<file path="config.mk">
export PLATFORM = asap7
export DESIGN_NAME = dualtimer_clken_ctrl_flat
export DESIGN_NICKNAME = d
export VERILOG_FILES = /design/src/rtl/dualtimer_clken_ctrl_if.sv /design/src/rtl/dualtimer_clken_ctrl.sv /design/src/flat_wrapper.sv
export SDC_FILE = /design/constraint.sdc
export NUM_CORES = 1
export LEC_CHECK = 0
export BUFFER_PORTS_ARGS = -buffer_cell BUFx2_ASAP7_75t_R
export CORE_MARGIN = 1
export CORE_UTILIZATION = 50
export CORNER = WC
export CTS_BUF_LIST = BUFx16f_ASAP7_75t_R
export CTS_CLUSTER_SIZE = 30
export DETAILED_ROUTE_END_ITERATION = 16
export PLACE_DENSITY = 0.76
export SKIP_LAST_GASP = 1
export SYNTH_ARGS = -nofsm -noshare
export SYNTH_HDL_FRONTEND = slang
export SYNTH_SLANG_ARGS = --single-unit
</file>
<file path="constraint.sdc">
# times in ps, capacitances in fF
create_clock -name PCLK -period 380 [get_ports PCLK]
set_clock_uncertainty 15 [all_clocks]
set_input_delay 0 -clock PCLK [delete_from_list [all_inputs] [get_ports PCLK]]
set_output_delay 0 -clock PCLK [all_outputs]
set_load 1 [all_outputs]
</file>
<file path="src/rtl/dualtimer_clken_ctrl_if.sv">
// rtl/dualtimer_clken_ctrl_if.sv - APB signal bundle for the dual-timer clock-enable scheduler
//
// Purpose: groups the APB slave signals of dualtimer_clken_ctrl.
// Signals:
//   PSEL, PENABLE, PWRITE  - APB select, access phase and direction (master -> slave)
//   PADDR[11:0]            - byte address; bits [1:0] are ignored by the slave
//   PWDATA[31:0]           - write data
//   PRDATA[31:0]           - read data (slave -> master)
//   PREADY, PSLVERR        - transfer completion and error response (slave -> master)

interface dualtimer_clken_ctrl_if;
  logic        PSEL;
  logic        PENABLE;
  logic        PWRITE;
  logic [11:0] PADDR;
  logic [31:0] PWDATA;
  logic [31:0] PRDATA;
  logic        PREADY;
  logic        PSLVERR;

  modport master (
    output PSEL, PENABLE, PWRITE, PADDR, PWDATA,
    input  PRDATA, PREADY, PSLVERR
  );

  modport slave (
    input  PSEL, PENABLE, PWRITE, PADDR, PWDATA,
    output PRDATA, PREADY, PSLVERR
  );
endinterface

</file>
<file path="src/rtl/dualtimer_clken_ctrl.sv">
// rtl/dualtimer_clken_ctrl.sv - APB-programmable two-channel clock-enable pulse generator
//
// Purpose: divides PCLK by two independent programmable divisors and emits one
// registered, single-cycle qualifier pulse per channel every DIVn+1 cycles.
// Ports:
//   PCLK              - sole clock, rising edge
//   PRESETn           - asynchronous active-low reset
//   apb               - APB slave (dualtimer_clken_ctrl_if.slave), zero wait states
//   dualtimer_clken1  - channel-1 clock-enable pulse (flop output)
//   dualtimer_clken2  - channel-2 clock-enable pulse (flop output)
// Register map (byte offsets):
//   0x00 CTRL  RW  bit0 EN1, bit1 EN2, bit2 RESTART (self-clearing, reads 0)
//   0x04 DIV1  RW  0x08 DIV2 RW
//   0x0C CNT1  RO  0x10 CNT2 RO  0x14 STATUS RO {clken2, clken1}

module dualtimer_clken_ctrl #(
  parameter int DIV_WIDTH = 16
) (
  input  logic                  PCLK,
  input  logic                  PRESETn,
  dualtimer_clken_ctrl_if.slave apb,
  output logic                  dualtimer_clken1,
  output logic                  dualtimer_clken2
);

  localparam logic [9:0] W_CTRL   = 10'd0;
  localparam logic [9:0] W_DIV1   = 10'd1;
  localparam logic [9:0] W_DIV2   = 10'd2;
  localparam logic [9:0] W_CNT1   = 10'd3;
  localparam logic [9:0] W_CNT2   = 10'd4;
  localparam logic [9:0] W_STATUS = 10'd5;

  logic [1:0]           r_en;
  logic [DIV_WIDTH-1:0] r_div [2];
  logic [DIV_WIDTH-1:0] r_cnt [2];
  logic [1:0]           r_clken;
  logic                 r_restart;

  logic [9:0]  w_word;
  logic        w_unmapped;
  logic        w_ro;
  logic        w_access;
  logic        w_err;
  logic        w_wr;
  logic [31:0] w_rdata;
  logic        w_unused;

  assign w_word     = apb.PADDR[11:2];
  assign w_unmapped = (w_word > W_STATUS);
  assign w_ro       = (w_word >= W_CNT1) && !w_unmapped;
  assign w_access   = apb.PSEL && apb.PENABLE;
  assign w_err      = w_access && (w_unmapped || (apb.PWRITE && w_ro));
  // Erroring writes are squashed here so they never reach register state.
  assign w_wr       = w_access && apb.PWRITE && !w_err;
  assign w_unused   = ^{apb.PADDR[1:0], apb.PWDATA};

  always_ff @(posedge PCLK or negedge PRESETn) begin
    if (!PRESETn) begin
      r_en      <= 2'b00;
      r_clken   <= 2'b00;
      r_restart <= 1'b0;
      for (int i = 0; i < 2; i++) begin
        r_div[i] <= '0;
        r_cnt[i] <= '0;
      end
    end else begin
      // RESTART is captured on the committing edge and acts one edge later.
      r_restart <= w_wr && (w_word == W_CTRL) && apb.PWDATA[2];

      if (w_wr) begin
        case (w_word)
          W_CTRL:  r_en     <= apb.PWDATA[1:0];
          W_DIV1:  r_div[0] <= apb.PWDATA[DIV_WIDTH-1:0];
          W_DIV2:  r_div[1] <= apb.PWDATA[DIV_WIDTH-1:0];
          default: ;
        endcase
      end

      // Reload always reads the registered divisor, so a divisor written
      // mid-period only takes effect at the next terminal count. RESTART
      // takes priority over a terminal count and suppresses that pulse.
      for (int i = 0; i < 2; i++) begin
        if (r_restart || !r_en[i]) begin
          r_cnt[i]   <= r_div[i];
          r_clken[i] <= 1'b0;
        end else if (r_cnt[i] == '0) begin
          r_cnt[i]   <= r_div[i];
          r_clken[i] <= 1'b1;
        end else begin
          r_cnt[i]   <= r_cnt[i] - 1'b1;
          r_clken[i] <= 1'b0;
        end
      end
    end
  end

  always_comb begin
    w_rdata = '0;
    if (apb.PSEL && !apb.PWRITE) begin
      case (w_word)
        W_CTRL:   w_rdata = {30'b0, r_en};
        W_DIV1:   w_rdata = 32'(r_div[0]);
        W_DIV2:   w_rdata = 32'(r_div[1]);
        W_CNT1:   w_rdata = 32'(r_cnt[0]);
        W_CNT2:   w_rdata = 32'(r_cnt[1]);
        W_STATUS: w_rdata = {30'b0, r_clken};
        default:  w_rdata = '0;
      endcase
    end
  end

  assign apb.PRDATA   = w_rdata;
  assign apb.PREADY   = 1'b1;
  assign apb.PSLVERR  = w_err;
  assign dualtimer_clken1 = r_clken[0];
  assign dualtimer_clken2 = r_clken[1];

endmodule

</file>
<file path="src/flat_wrapper.sv">
// flat-port wrapper written by rule: the top's interface ports become plain ports
module dualtimer_clken_ctrl_flat 
#(
  parameter int DIV_WIDTH = 16
)
  (PCLK, PRESETn, dualtimer_clken1, dualtimer_clken2, apb_PSEL, apb_PENABLE, apb_PWRITE, apb_PADDR, apb_PWDATA, apb_PRDATA, apb_PREADY, apb_PSLVERR);
  dualtimer_clken_ctrl_if apb_i ();
  input  logic PCLK;
  input  logic PRESETn;
  output logic dualtimer_clken1;
  output logic dualtimer_clken2;
  input wire logic [$bits(apb_i.PSEL)-1:0] apb_PSEL;
  input wire logic [$bits(apb_i.PENABLE)-1:0] apb_PENABLE;
  input wire logic [$bits(apb_i.PWRITE)-1:0] apb_PWRITE;
  input wire logic [$bits(apb_i.PADDR)-1:0] apb_PADDR;
  input wire logic [$bits(apb_i.PWDATA)-1:0] apb_PWDATA;
  output wire logic [$bits(apb_i.PRDATA)-1:0] apb_PRDATA;
  output wire logic [$bits(apb_i.PREADY)-1:0] apb_PREADY;
  output wire logic [$bits(apb_i.PSLVERR)-1:0] apb_PSLVERR;
  assign apb_i.PSEL = apb_PSEL;
  assign apb_i.PENABLE = apb_PENABLE;
  assign apb_i.PWRITE = apb_PWRITE;
  assign apb_i.PADDR = apb_PADDR;
  assign apb_i.PWDATA = apb_PWDATA;
  assign apb_PRDATA = apb_i.PRDATA;
  assign apb_PREADY = apb_i.PREADY;
  assign apb_PSLVERR = apb_i.PSLVERR;
  dualtimer_clken_ctrl #(.DIV_WIDTH(DIV_WIDTH)) u_core (.PCLK(PCLK), .PRESETn(PRESETn), .apb(apb_i), .dualtimer_clken1(dualtimer_clken1), .dualtimer_clken2(dualtimer_clken2));
endmodule
</file>
<file path="asap7_excerpts/config.mk">
# Some lines of asap7/config.mk
# The design's config.mk overrides what is set with ?=.
export DONT_USE_CELLS          = *x1p*_ASAP7* *xp*_ASAP7*
export DONT_USE_CELLS          += SDF* ICG*
export MIN_ROUTING_LAYER       ?= M2
export MIN_CLK_ROUTING_LAYER   ?= M4
export MAX_ROUTING_LAYER       ?= M7
</file>
<file path="asap7_excerpts/tech.lef">
# Some lines of asap7/lef/asap7_tech_1x_201209.lef
LAYER M1
  TYPE ROUTING ;
  DIRECTION VERTICAL ;
  PITCH 0.036 ;
  WIDTH 0.018 ;
END M1
LAYER M2
  TYPE ROUTING ;
  DIRECTION HORIZONTAL ;
  WIDTH 0.018 ;
  PITCH 0.045 0.036 ;
END M2
LAYER M3
  TYPE ROUTING ;
  DIRECTION VERTICAL ;
  PITCH 0.036 ;
  WIDTH 0.018 ;
END M3
LAYER M4
  TYPE ROUTING ;
  DIRECTION HORIZONTAL ;
  PITCH 0.048 ;
  WIDTH 0.024 ;
END M4
LAYER M5
  TYPE ROUTING ;
  DIRECTION VERTICAL ;
  PITCH 0.048 ;
  WIDTH 0.024 ;
END M5
LAYER M6
  TYPE ROUTING ;
  DIRECTION HORIZONTAL ;
  PITCH 0.064 ;
  WIDTH 0.032 ;
END M6
LAYER M7
  TYPE ROUTING ;
  DIRECTION VERTICAL ;
  PITCH 0.064 ;
  WIDTH 0.032 ;
  TYPE ROUTING ;
  DIRECTION VERTICAL ;
END M7
# Some lines of asap7/lef/asap7sc7p5t_28_R_1x_220121a.lef
SITE asap7sc7p5t
  CLASS CORE ;
  SIZE 0.054 BY 0.270 ;
END asap7sc7p5t
</file>
<file path="asap7_excerpts/setRC.tcl">
# Some lines of asap7/setRC.tcl
# Resistance in kohm and capacitance in fF, per um of wire. Final timing uses extracted values instead.
set_layer_rc -layer M2 -resistance 4.62311E-02 -capacitance 1.84542E-01
set_layer_rc -layer M3 -resistance 3.63251E-02 -capacitance 1.53955E-01
set_layer_rc -layer M4 -resistance 2.03083E-02 -capacitance 1.89434E-01
set_layer_rc -layer M5 -resistance 1.93005E-02 -capacitance 1.71593E-01
set_layer_rc -layer M6 -resistance 1.18619E-02 -capacitance 1.76146E-01
set_layer_rc -layer M7 -resistance 1.25311E-02 -capacitance 1.47030E-01
set_wire_rc -signal -resistance 3.23151E-02 -capacitance 1.73323E-01
set_wire_rc -clock -resistance 5.13971E-02 -capacitance 1.44549E-01
</file>
<file path="asap7_excerpts/cells.lib">
/* Excerpt of the cell library that the flow read, with its values unchanged. It holds, for a
   selection of cell families, the type with the most instances after synthesis of run 1. Some cells
   of the worst setup path after layout of run 1 are included. Some of that path's arcs have their
   delay table, in full. The other tables are samples, cut to their first index points. All files
   have the units and conditions of the first. Other cells, attributes and tables are omitted. */
/* asap7/lib/NLDM/asap7sc7p5t_AO_RVT_SS_nldm_211120.lib.gz */
library (asap7sc7p5t_AO_RVT_SS_nldm_211120) {
  delay_model : table_lookup;
  capacitive_load_unit (1,ff);
  leakage_power_unit : "1pW";
  time_unit : "1ps";
  voltage_unit : "1V";
  nom_temperature : 100;
  nom_voltage : 0.63;
  operating_conditions (PVT_0P63V_100C) {
    process : 1;
    temperature : 100;
    voltage : 0.63;
  }
  lu_table_template (delay_template_7x7_x1) {
    variable_1 : input_net_transition;
    variable_2 : total_output_net_capacitance;
  }
  cell (AO21x1_ASAP7_75t_R) {
    area : 0.08748;
    leakage_power () {
      value : 1595.57;
    }
    pin (Y) {
      direction : output;
      function : "(A1 * A2) + (B)";
    }
    pin (A1) {
      direction : input;
      capacitance : 0.514506;
    }
    pin (A2) {
      direction : input;
      capacitance : 0.528252;
    }
    pin (B) {
      direction : input;
      capacitance : 0.529141;
    }
  }
  cell (AOI21x1_ASAP7_75t_R) {
    area : 0.11664;
    pin (Y) {
      direction : output;
      function : "(!A1 * !B) + (!A2 * !B)";
      timing () {
        related_pin : "A2";
        timing_sense : negative_unate;
        timing_type : combinational;
        cell_rise (delay_template_7x7_x1) {
          index_1 ("5, 10, 20, 40, 80, 160, 320");
          index_2 ("0.36, 0.72, 1.44, 2.88, 5.76, 11.52, 23.04");
          values ( \
            "12.5109, 14.838, 19.4455, 28.5967, 46.8341, 83.2848, 156.095", \
            "13.9075, 16.2542, 20.8773, 30.0598, 48.3105, 84.7338, 157.555", \
            "16.424, 18.8221, 23.4439, 32.6812, 50.951, 87.3792, 160.26", \
            "19.9613, 22.8421, 28.1972, 37.7186, 55.9967, 92.5412, 165.263", \
            "24.6821, 28.2825, 34.9589, 46.445, 66.3129, 102.806, 175.137", \
            "30.551, 35.4307, 43.721, 58.2718, 82.5245, 122.307, 196.061", \
            "38.846, 44.9548, 55.9164, 74.4732, 104.993, 154.73, 236.706" \
          );
        }
      }
    }
    pin (A1) {
      direction : input;
      capacitance : 1.02945;
    }
    pin (A2) {
      direction : input;
      capacitance : 0.885352;
    }
    pin (B) {
      direction : input;
      capacitance : 1.06635;
    }
  }
}
/* asap7/lib/NLDM/asap7sc7p5t_INVBUF_RVT_SS_nldm_220122.lib.gz */
library (asap7sc7p5t_INVBUF_RVT_SS_nldm_211120) {
  lu_table_template (delay_template_7x7_x1) {
    variable_1 : input_net_transition;
    variable_2 : total_output_net_capacitance;
  }
  cell (BUFx3_ASAP7_75t_R) {
    area : 0.08748;
    pin (Y) {
      direction : output;
      function : "A";
      timing () {
        related_pin : "A";
        timing_sense : positive_unate;
        timing_type : combinational;
        cell_rise (delay_template_7x7_x1) {
          index_1 ("5, 10, 20, 40, 80, 160, 320");
          index_2 ("1.44, 2.88, 5.76, 11.52, 23.04, 46.08, 92.16");
          values ( \
            "21.6123, 25.3873, 32.0785, 44.7256, 69.5331, 118.873, 217.384", \
            "23.3848, 27.1437, 33.8478, 46.5008, 71.3093, 120.657, 219.173", \
            "27.1431, 30.8771, 37.5719, 50.2205, 75.0318, 124.384, 222.905", \
            "33.8486, 37.6256, 44.2903, 56.9299, 81.7746, 131.14, 229.669", \
            "43.5504, 47.4832, 54.324, 67.0602, 91.8163, 141.166, 239.709", \
            "57.0291, 61.3566, 68.4197, 81.1013, 105.991, 155.123, 253.688", \
            "75.1665, 80.082, 87.7301, 100.672, 125.284, 174.562, 273.628" \
          );
        }
      }
    }
    pin (A) {
      direction : input;
      capacitance : 0.587707;
    }
  }
  cell (INVx1_ASAP7_75t_R) {
    area : 0.04374;
    leakage_power () {
      value : 707.158;
    }
    pin (Y) {
      direction : output;
      function : "!A";
    }
    pin (A) {
      direction : input;
      capacitance : 0.578766;
    }
  }
}
/* asap7/lib/NLDM/asap7sc7p5t_OA_RVT_SS_nldm_211120.lib.gz */
library (asap7sc7p5t_OA_RVT_SS_nldm_211120) {
  cell (OA21x2_ASAP7_75t_R) {
    area : 0.10206;
    leakage_power () {
      value : 2495.68;
    }
    pin (Y) {
      direction : output;
      function : "(A1 * B) + (A2 * B)";
    }
    pin (A1) {
      direction : input;
      capacitance : 0.513005;
    }
    pin (A2) {
      direction : input;
      capacitance : 0.542924;
    }
    pin (B) {
      direction : input;
      capacitance : 0.531608;
    }
  }
}
/* asap7/lib/NLDM/asap7sc7p5t_SEQ_RVT_SS_nldm_220123.lib */
library (asap7sc7p5t_SEQ_RVT_SS_nldm_220123) {
  lu_table_template (delay_template_7x7) {
    variable_1 : input_net_transition;
    variable_2 : total_output_net_capacitance;
  }
  power_lut_template (passive_power_template_7x1) {
    variable_1 : input_transition_time;
  }
  cell (DFFASRHQNx1_ASAP7_75t_R) {
    area : 0.37908;
    leakage_power () {
      value : 4004.39;
    }
    pin (QN) {
      direction : output;
      function : "IQN";
      timing () {
        related_pin : "CLK";
        timing_sense : non_unate;
        timing_type : rising_edge;
        cell_fall (delay_template_7x7) {
          index_1 ("5, 10, 20, 40, 80, 160, 320");
          index_2 ("0.72, 1.44, 2.88, 5.76, 11.52, 23.04, 46.08");
          values ( \
            "80.3453, 89.6984, 103.894, 124.444, 157.11, 215.258, 327.35", \
            "82.1774, 91.5516, 105.75, 126.286, 158.988, 217.08, 329.112", \
            "85.879, 95.2297, 109.433, 129.978, 162.66, 220.817, 332.963", \
            "92.7843, 102.134, 116.347, 136.878, 169.595, 227.733, 339.94", \
            "103.8, 113.186, 127.4, 147.952, 180.674, 238.76, 350.848", \
            "119.48, 128.851, 143.06, 163.615, 196.357, 254.443, 366.515", \
            "141.763, 151.05, 165.217, 185.76, 218.484, 276.574, 388.898" \
          );
        }
      }
    }
    pin (CLK) {
      direction : input;
      capacitance : 0.433982;
      internal_power () {
        when : "(!D * !RESETN * !SETN * !QN)";
        rise_power (passive_power_template_7x1) {
          index_1 ("5, 10");
          values ( \
            "0.212268, 0.210696" \
          );
        }
      }
    }
    pin (D) {
      direction : input;
      capacitance : 0.527811;
    }
    pin (RESETN) {
      direction : input;
      capacitance : 0.704025;
    }
    pin (SETN) {
      direction : input;
      capacitance : 1.02641;
    }
    ff (IQN,IQNN) {
      clear : "!SETN";
      clocked_on : "CLK";
      next_state : "!D";
      preset : "!RESETN";
    }
  }
}
</file>
== After elaboration in Yosys (flattened, before gate mapping) ==
Index checks and enable logic that the tools add are counted.

* Register bits after elaboration: 69
* Bits of input ports: 49
* Output and inout port bits: 36
* Word-level logic and storage cells: 49

* Add/subtract/negate cells: 2
* Order comparisons: 2
* Equal/unequal tests: 5
* Mux-type cells: 10
* Reduce and logical (&&, ||, !) cells: 23

{| class="wikitable"
|+ Operators with widths
! operator !! count
|-
| $pmux W16 S6 || 1
|-
| $mux W16 || 4
|-
| $logic_not A16 Y1 || 2
|-
| $mux W32 || 1
|-
| $sub A16 B1 Y16 const B || 2
|-
| $eq A10 B2 Y1 const B || 2
|-
| $eq A10 B3 Y1 const B || 2
|-
| $eq A10 B1 Y1 const B || 1
|-
| $ge A10 B2 Y1 const B || 1
|-
| $gt A10 B3 Y1 const B || 1
|-
| $logic_not A10 Y1 || 1
|-
| $logic_and A1 B1 Y1 || 9
|-
| $reduce_and A2 Y1 || 3
|-
| $logic_not A1 Y1 || 5
|-
| $mux W1 || 4
|-
| $logic_or A1 B1 Y1 || 3
|}

== Logic depth before layout (Yosys ltp) ==
Gate-level depths: netlist of run 1.

* Word-level depth: 10
* Gate-level depth with buffers: 6
* Depth with buffers taken out: 4

== Worst setup path before layout of run 1 ==
OpenSTA, ideal clock, no wires.

* Kind: reg-to-reg
* Start point: register u_core.r_cnt[8] in the netlist's numbering
* End point: register u_core.r_cnt[4] in the netlist's numbering
* Library setup time: 34.0 ps
* Arrival: 383.7 ps
* Required time: 331.0 ps
* Path slack: -52.8 ps
* Stages on the path, launching flop included: 6
* Path buffers: 1
* Period minus slack after synthesis: 432.8 ps
* Cell sequence: DFFASRHQNx1 > AND5x1 > AND5x2 > OR2x2 > BUFx3 > OA21x2

* Word-level cells in the longest chain between the ends: 3

{| class="wikitable"
|+ Ends and longest elaborated chain
! what !! line !! RTL
|-
| start: declaration || dualtimer_clken_ctrl.sv:35 || <nowiki>logic [DIV_WIDTH-1:0] r_cnt [2];</nowiki>
|-
| start signal: indexed assignment || dualtimer_clken_ctrl.sv:84 || <nowiki>r_cnt[i] <= r_div[i];</nowiki>
|-
| start signal: indexed assignment || dualtimer_clken_ctrl.sv:87 || <nowiki>r_cnt[i] <= r_div[i];</nowiki>
|-
| start signal: indexed assignment || dualtimer_clken_ctrl.sv:90 || <nowiki>r_cnt[i] <= r_cnt[i] - 1'b1;</nowiki>
|-
| $logic_not A16 Y1 || dualtimer_clken_ctrl.sv:86 || <nowiki>end else if (r_cnt[i] == '0) begin</nowiki>
|-
| $mux W16 || dualtimer_clken_ctrl.sv:86 ||
|-
| $mux W16 || dualtimer_clken_ctrl.sv:83 || <nowiki>if (r_restart || !r_en[i]) begin</nowiki>
|}

Every way passes these cells.
A chain may end at the register's enable or synchronous reset.

== Final worst setup path of run 1 ==
* Start point: register u_core.r_cnt[0] in the netlist's numbering
* End point: output port apb_PRDATA[0]

* Word-level cells in the longest chain between the ends: 2

{| class="wikitable"
|+ Ends and longest elaborated chain
! what !! line !! RTL
|-
| $pmux W16 S6 || dualtimer_clken_ctrl.sv:100 || <nowiki>case (w_word)</nowiki>
|-
| $mux W32 || dualtimer_clken_ctrl.sv:99 || <nowiki>if (apb.PSEL && !apb.PWRITE) begin</nowiki>
|-
| end: declaration || flat_wrapper.sv:17 || <nowiki>output wire logic [$bits(apb_i.PRDATA)-1:0] apb_PRDATA;</nowiki>
|}

Every way passes these cells.

== The excerpt's cells in the synthesized netlist of run 1 ==
{| class="wikitable"
|+ Cells by type
! cell type !! count !! area (µm²)
|-
| DFFASRHQNx1 || 69 || 26.157
|-
| OA21x2 || 42 || 4.287
|-
| INVx1 || 42 || 1.837
|-
| AO21x1 || 38 || 3.324
|-
| AOI21x1 || 8 || 0.933
|-
| BUFx3 || 3 || 0.262
|-
| other types (31) || 261 || 28.781
|-
| total || 463 || 65.581
|}

== Slew, load and delay along the final worst setup path of run 1 ==
Extracted parasitics: loads include the wires, and delays are computed at the effective capacitance, not at the whole load.

* Kind: reg-to-output
* Launch clock arrival: 65.8 ps

{| class="wikitable"
|+ Arc by arc
! cell type !! pins !! edge in and out !! input wire delay (ps) !! input transition (ps) !! load (fF) !! cell delay (ps)
|-
| DFFASRHQNx1 || CLK->QN || rise->fall || 0.0 || 14.7 || 1.48 || 93.6
|-
| BUFx3 || A->Y || fall->fall || 0.1 || 44.9 || 2.06 || 39.7
|-
| OR5x1 || B->Y || fall->fall || 0.4 || 15.5 || 0.83 || 66.3
|-
| OA211x2 || B->Y || fall->fall || 0.1 || 27.0 || 1.16 || 58.8
|-
| AOI21x1 || A2->Y || fall->rise || 0.2 || 22.6 || 0.82 || 20.0
|-
| BUFx3 || A->Y || rise->rise || 0.1 || 28.8 || 1.23 || 29.5
|}

* Arrival: 374.7 ps
* Required time: 365.0 ps
* Path slack: -9.7 ps

==> results of run 1 <==
-- layout make-up --
class / instances / area [um2]
repair buffers: 151 / 11.8
inverters: 43 / 1.92
flip-flops and latches: 69 / 26.2
clock inverters: 7 / 0.496
multi-input cells: 301 / 33.7
clock buffers: 9 / 2.89
fillers: 664 / 46.0
tie cells: 86 / 3.76
well taps: 84 / 2.45
-- what timing repair did --
action                                  4_1_cts  5_1_grt
endpoints found under the setup margin       11       19
setup buffers                                 3        5
gates resized for setup                       8        6
pin swaps                                     4        1
hold endpoints to repair                     70        0
hold buffers                                 37        0
-- state kept, by name, indices dropped and copies added, names as in the netlist --
register and flops:
u_core.r_clken 2, u_core.r_cnt 32, u_core.r_div 32, u_core.r_en 2, u_core.r_restart 1
-- critical path, cell delays in order, from the launching register on --
cell and delay (ps):
DFFASRHQNx1 94, BUFx3 40, OR5x1 66, OA211x2 59
AOI21x1 20, BUFx3 30
-- metrics by stage --
step | setup WS, ps | cells | util, %
2_1_floorplan | -31.3 | 547 | -
3_3_place_gp | 2.88 | 689 | 58.9
3_5_place_dp | -1.69 | 689 | 58.9
4_1_cts | -9.98 | 745 | 64.0
5_1_grt | -15.4 | 750 | 64.4
6_report | -9.68 | 750 | 64.4
-- power by group --
group / total [mW] / switching (mW) / internal, mW
clock: 0.209 / 0.0773 / 0.132
combinational: 0.121 / 0.0550 / 0.0657
sequential: 0.146 / 0.00919 / 0.137
-- cells in the final DEF, fill, tap and decap left out, drive strengths merged, types with 9 or more instances in the layout --
cell       netlist  layout
DFFASRHQN       69      69
OAI22           22      22
TIELO            1      16
OR4              9       9
AND2            13      13
OA21            42      42
OAI21           28      28
TIEHI            1      70
AO21            38      38
XNOR2           25      25
INV             43      50
BUF             48     160
AND4            29      29
AND3            36      36
-- cell usage after synthesis (all sizes together) --
master	instances
XNOR2	25
NOR2	1
AO21	38
NOR3	1
AO221	1
AO32	1
OA22	2
OAI22	22
OR3	6
TIEHI	1
OAI21	28
XOR2	2
OR2	8
TIELO	1
OR5	2
NAND2	7
OA211	5
OA21	42
AND2	13
BUF	48
OR4	9
AOI21	8
NAND3	3
AND5	8
INV	43
AND3	36
AND4	29
DFFASRHQN	69
AOI211	3
AOI22	1
-- cells by family after synthesis --
logic type	Yosys count	synth area share [%]
AOI/OAI and AO/OA	151	25.7
xor gates and xnor gates	27	6.60
buffers and inverters	91	9.12
DFF	69	39.9
other	2	0.133
and+or+nand+nor	123	18.6
-- per-layer routing --
metal	up-vias	track usage (%)
M5	0	2.76
M1	1949	-
M2	2920	25.2
M7	-	0
M3	406	22.4
M4	40	3.71
M6	0	0
-- worst paths after layout --
| kind | from | end | slack [ps] | depth (start not counted) |
|---|---|---|---|---|
| max | u_core.r_cnt[0]$_DFF_PN0_ | apb_PRDATA[0] | -10 | 5 |
| min | apb_PWDATA[4] | u_core.r_div[20]$_DFFE_PN0P_ | 2 | 4 |
| max reg2reg | u_core.r_cnt[17]$_DFF_PN0_ | u_core.r_cnt[27]$_DFF_PN0_ | -8 | 5 |
| min reg2reg | u_core.r_en[0]$_DFFE_PN0P_ | u_core.r_en[0]$_DFFE_PN0P_ | 79 | 1 |
| max in group asynchronous | PRESETn | u_core.r_cnt[15]$_DFF_PN0_ | 222 | 5 |
| min in group asynchronous | PRESETn | u_core.r_div[25]$_DFFE_PN0P_ | 15 | 5 |
==> results.py, run 1 <==
metrics = {
    "yosys": {
        "synth_top_cell_area_share_pct": 39.9,
        "syn-cell-area_um2": 65.6,
        "ys_ff_latch": 69,
        "yosysWarningCount": 1,
        "netlist_instances": 463,
        "synth_area_leaders": "DFFASRHQNx1 40%, OA21x2 6.5%, XNOR2x2 6.1%",
        "yosysUniqueCellTypes": 37,
        "syn_avg_cell_area_um2": 0.142,
        "synth_top_area_cell": "DFFASRHQNx1",
        "seq_area_frac_synth_pct": 39.9,
    },
    "floorplanning": {
        "dieArea_um2": 181,
        "die_h_um": 13.5,
        "start_util_pct": 50.8,
        "core-area_um2": 129,
        "rows": 42,
        "ios": 85,
        "die_w_um": 13.5,
    },
    "placement": {
        "numPortBuffers": 49,
        "placed_area_um2": 76.2,
        "dp_hpwl_mm": 1.17,
        "place_congestion": 0.579,
    },
    "worst_setup_path": {
        "critPathKind": "flop to output port",
        "crit_required_ps": 365,
        "end_kind": "output port",
        "crit_fanout": 2,
        "startpoint_type": "flop",
        "cp.arrival_ps": 375,
    },
    "sta": {
        "setup_viol": 3,
        "tightest_slew_ps": 253,
        "min_period_over_period_pct": 103,
        "worst_slack_ps": -9.68,
        "finalHoldViolCount": 0,
        "slew_headroom_pct": 20.9,
        "layout_min_cycle_time_ps": 390,
        "slew_viol_final": 0,
        "rsz0062_at_grt": "yes",
        "max_freq_ghz": 2.57,
        "fin_setup_tns_ps": -21.6,
        "whs_ps": 2.40,
    },
    "global_route": {
        "grt_pass1_wl_mm": 2.49,
        "track_usage_pct": 11.1,
        "grt_pass1_vias": 4922,
        "grt_max_degree": 37,
        "grt-ovfl-total": 0,
    },
    "drt": {
        "route.layer.m2.wl_um": 537,
        "wire_per_inst_um": 2.10,
        "drc": 0,
        "drt-total-wl_mm": 1.58,
        "vias": 5315,
        "route.m4.wl_um": 197,
        "detail_route.first_pass.iterations": 4,
        "drt_first_iter_violations": 93,
        "top_layer_used": "M5",
        "drt.antenna.violating_nets": 0,
        "via_per_inst": 7.09,
        "dr_wl_m3_um": 800,
    },
    "power_and_ir_drop": {
        "power_density_mw_per_mm2": 5730,
        "total_power_mw": 0.477,
        "leakagePower_nw": 1040,
        "ir_drop_v": 0.00387,
    },
    "clocking": {
        "cts_buffers": 9,
        "cts_tree": "done",
        "clk_latency_ps": 66,
        "cts_sinks": 69,
        "root_buffer": "BUFx16f",
        "cts_buffer_depth": 2,
        "clk_pin_slew_ps": 15,
        "htreeDepth": 3,
    },
    "finish": {
        "area_growth_pct": 26.9,
        "antenna_cells": 0,
        "nNetsFinal": 710,
        "drive_above_1_share_pct": 41.3,
        "design_area_um2": 83.2,
    },
    "worst_hold_path": {
        "hold_class": "input port to flop",
    },
    "outcome": {
        "violations": "setup timing",
        "status": "finished, violations left",
    },
    "flow_run": {
        "cap_violations": 0,
    },
}
Power figures use the tool's default switching activity.
==> run 2, diff against run 1 <==
--- a/config.mk
+++ b/config.mk
@@ -12,7 +12,7 @@
 export CTS_BUF_LIST = BUFx16f_ASAP7_75t_R
 export CTS_CLUSTER_SIZE = 30
 export DETAILED_ROUTE_END_ITERATION = 16
-export PLACE_DENSITY = 0.76
+export PLACE_DENSITY = 0.73
 export SKIP_LAST_GASP = 1
 export SYNTH_ARGS = -nofsm -noshare
 export SYNTH_HDL_FRONTEND = slang
==> constraint.sdc (replaced) <==
# times in ps, capacitances in fF
create_clock -name PCLK -period 400 [get_ports PCLK]
set_clock_uncertainty 15 [all_clocks]
set_input_delay 0 -clock PCLK [delete_from_list [all_inputs] [get_ports PCLK]]
set_output_delay 0 -clock PCLK [all_outputs]
set_load 1 [all_outputs]
==> run 2 against run 1 <==
Effect of this change: wire length decreased by 3.0%; sequential power down 5%; highest routed layer unchanged; non-clock buffer count decreased by 21; final cell count decreased by 2.8%; count of clock-buffer cells in the layout unchanged; critical path type unchanged; power fell by 6.1%; register-to-register slack gained 20 ps; critical path depth did not move; the flow now finishes without violations; clock power is 7% lower; sequential cell count unchanged; largest cell class unchanged; first-iteration DRC count up 59%; setup slack improved by 16 ps.
==> results.py, run 2 (synthesis results as in run 1) <==
metrics = {
    "finish": {
        "final_cell_mix": "118 x BUFx2, 70 x TIEHIx1, 69 x DFFASRHQNx1, 44 x INVx1, 42 x OA21x2",
        "multiInputGateArea_um2": 33.6,
        "fillers": 705,
        "drive_above_1_share_pct": 38.6,
        "design_area_um2": 81.1,
        "antenna_cells": 0,
        "regArea_um2": 26.2,
        "area_growth_pct": 23.7,
        "nNetsFinal": 689,
        "final_core_util_pct": 62.8,
        "top_regs": "u_core.r_cnt: 32 flops, u_core.r_div: 32 flops",
        "mostFrequentLayoutCell": "BUFx2",
    },
    "sta": {
        "finalHoldViolCount": 0,
        "max_freq_ghz": 2.54,
        "rsz0062_at_grt": "yes",
        "min_period_over_period_pct": 98.4,
        "layout_min_cycle_time_ps": 393,
        "tightest_slew_ps": 200,
        "whs_ps": 1.43,
        "worst_slack_ps": 6.58,
        "setup_viol": 0,
        "slew_viol_final": 0,
        "slew_headroom_pct": 37.4,
    },
    "floorplanning": {
        "die_h_um": 13.5,
        "ios": 85,
        "die_w_um": 13.5,
        "rows": 42,
        "dieArea_um2": 181,
        "start_util_pct": 50.8,
        "core-area_um2": 129,
    },
    "clocking": {
        "cts_tree": "done",
        "htreeDepth": 3,
        "clk_pin_slew_ps": 15,
        "clk_latency_ps": 66,
        "root_buffer": "BUFx16f",
        "cts_buffers": 9,
        "cts_buffer_depth": 2,
        "cts_sinks": 69,
    },
    "worst_setup_path": {
        "startpoint": "u_core.r_cnt[0]$_DFF_PN0_",
        "startpoint_type": "flop",
        "end_kind": "output port",
        "critPathKind": "flop to output port",
        "reg2reg_from": "u_core.r_cnt[20]$_DFF_PN0_",
        "cp.arrival_ps": 378,
        "crit_fanout": 5,
        "crit_required_ps": 385,
    },
    "drt": {
        "drt.antenna.violating_nets": 0,
        "drc": 0,
        "via_per_inst": 7.09,
        "drt-total-wl_mm": 1.53,
        "vias": 5167,
        "detail_route.first_pass.iterations": 3,
        "drt_first_iter_violations": 148,
        "wire_per_inst_um": 2.10,
    },
    "worst_hold_path": {
        "hold_class": "input port to flop",
        "hp-start": "apb_PWDATA[13]",
    },
    "global_route": {
        "grt_max_degree": 38,
        "track_usage_pct": 10.7,
        "grt_pass1_vias": 4826,
        "grt-ovfl-total": 0,
        "grt_pass1_wl_mm": 2.42,
    },
    "power_and_ir_drop": {
        "total_power_mw": 0.448,
        "leakagePower_nw": 983,
        "power_density_mw_per_mm2": 5520,
        "ir_drop_v": 0.00385,
    },
    "placement": {
        "place_ws_ps": 16.2,
        "placed_area_um2": 75.8,
        "place_congestion": 0.565,
        "dp_hpwl_mm": 1.17,
        "numPortBuffers": 49,
    },
    "outcome": {
        "status": "finished clean",
    },
    "flow_run": {
        "cap_violations": 0,
    },
}
[run 2: cell count changes in the layout (fill, tap and decap cells not counted), sizes merged]
cell,previous run,this run
BUF,160,139
[run 2: final cells by class]
cell class | instances | area share, %
clock inverters | 7 | 0.521
well taps | 84 | 3.02
tie cells | 86 | 4.64
clock buffers | 9 | 3.56
flip-flops and latches | 69 | 32.2
repair buffers | 130 | 12.2
inverters | 43 | 2.34
multi-input cells | 301 | 41.5
[run 2: repair_timing]
item                       in CTS  in global routing
hold endpoints to repair       72                  0
setup endpoints to repair       0                  2
hold buffers                   26                  0
setup buffers                   0                  0
[run 2: power by group]
group,switching [mW],total (mW),internal (mW)
Sequential,0.00883,0.139,0.130
Clock,0.0709,0.195,0.124
Combinational,0.0533,0.114,0.0596
Total,0.133,0.448,0.314
[run 2: path summary, 6_finish.rpt]
| path | to | slack [ps] | cells past startpoint |
|---|---|---|---|
| worst max-delay path | apb_PRDATA[0] | 7 | 5 |
| worst min-delay path | u_core.r_div[29]$_DFFE_PN0P_ | 1 | 4 |
| min in group asynchronous | u_core.r_div[23]$_DFFE_PN0P_ | 3 | 4 |
| worst min register to register | u_core.r_en[0]$_DFFE_PN0P_ | 75 | 1 |
| max in group asynchronous | u_core.r_en[0]$_DFFE_PN0P_ | 331 | 4 |
| worst max register to register | u_core.r_cnt[30]$_DFF_PN0_ | 11 | 5 |
[run 2: per-stage QoR]
step                      cells  setup TNS (ps)
after global routing        729           -2.59
after global placement      687               0
after CTS                   729               0
after detailed placement    687               0
after floorplan             547            -240
final                       729               0
[run 2: routing by layer]
metal | vias to the layer above | GRT usage, % | wire length [um]
M7 | - | 0 | 0
M6 | 0 | 0 | 0
M5 | 0 | 2.78 | 34
M4 | 37 | 2.77 | 178
M3 | 344 | 22.3 | 791
M2 | 2879 | 24.3 | 525
M1 | 1907 | - | -
[run 2: worst max-delay path: stages (launching register included)]
cell and delay [ps]:
DFFASRHQNx1 92, BUFx3 43, OR5x1 65, OA211x2 61, AOI21x1 19, BUFx2 33
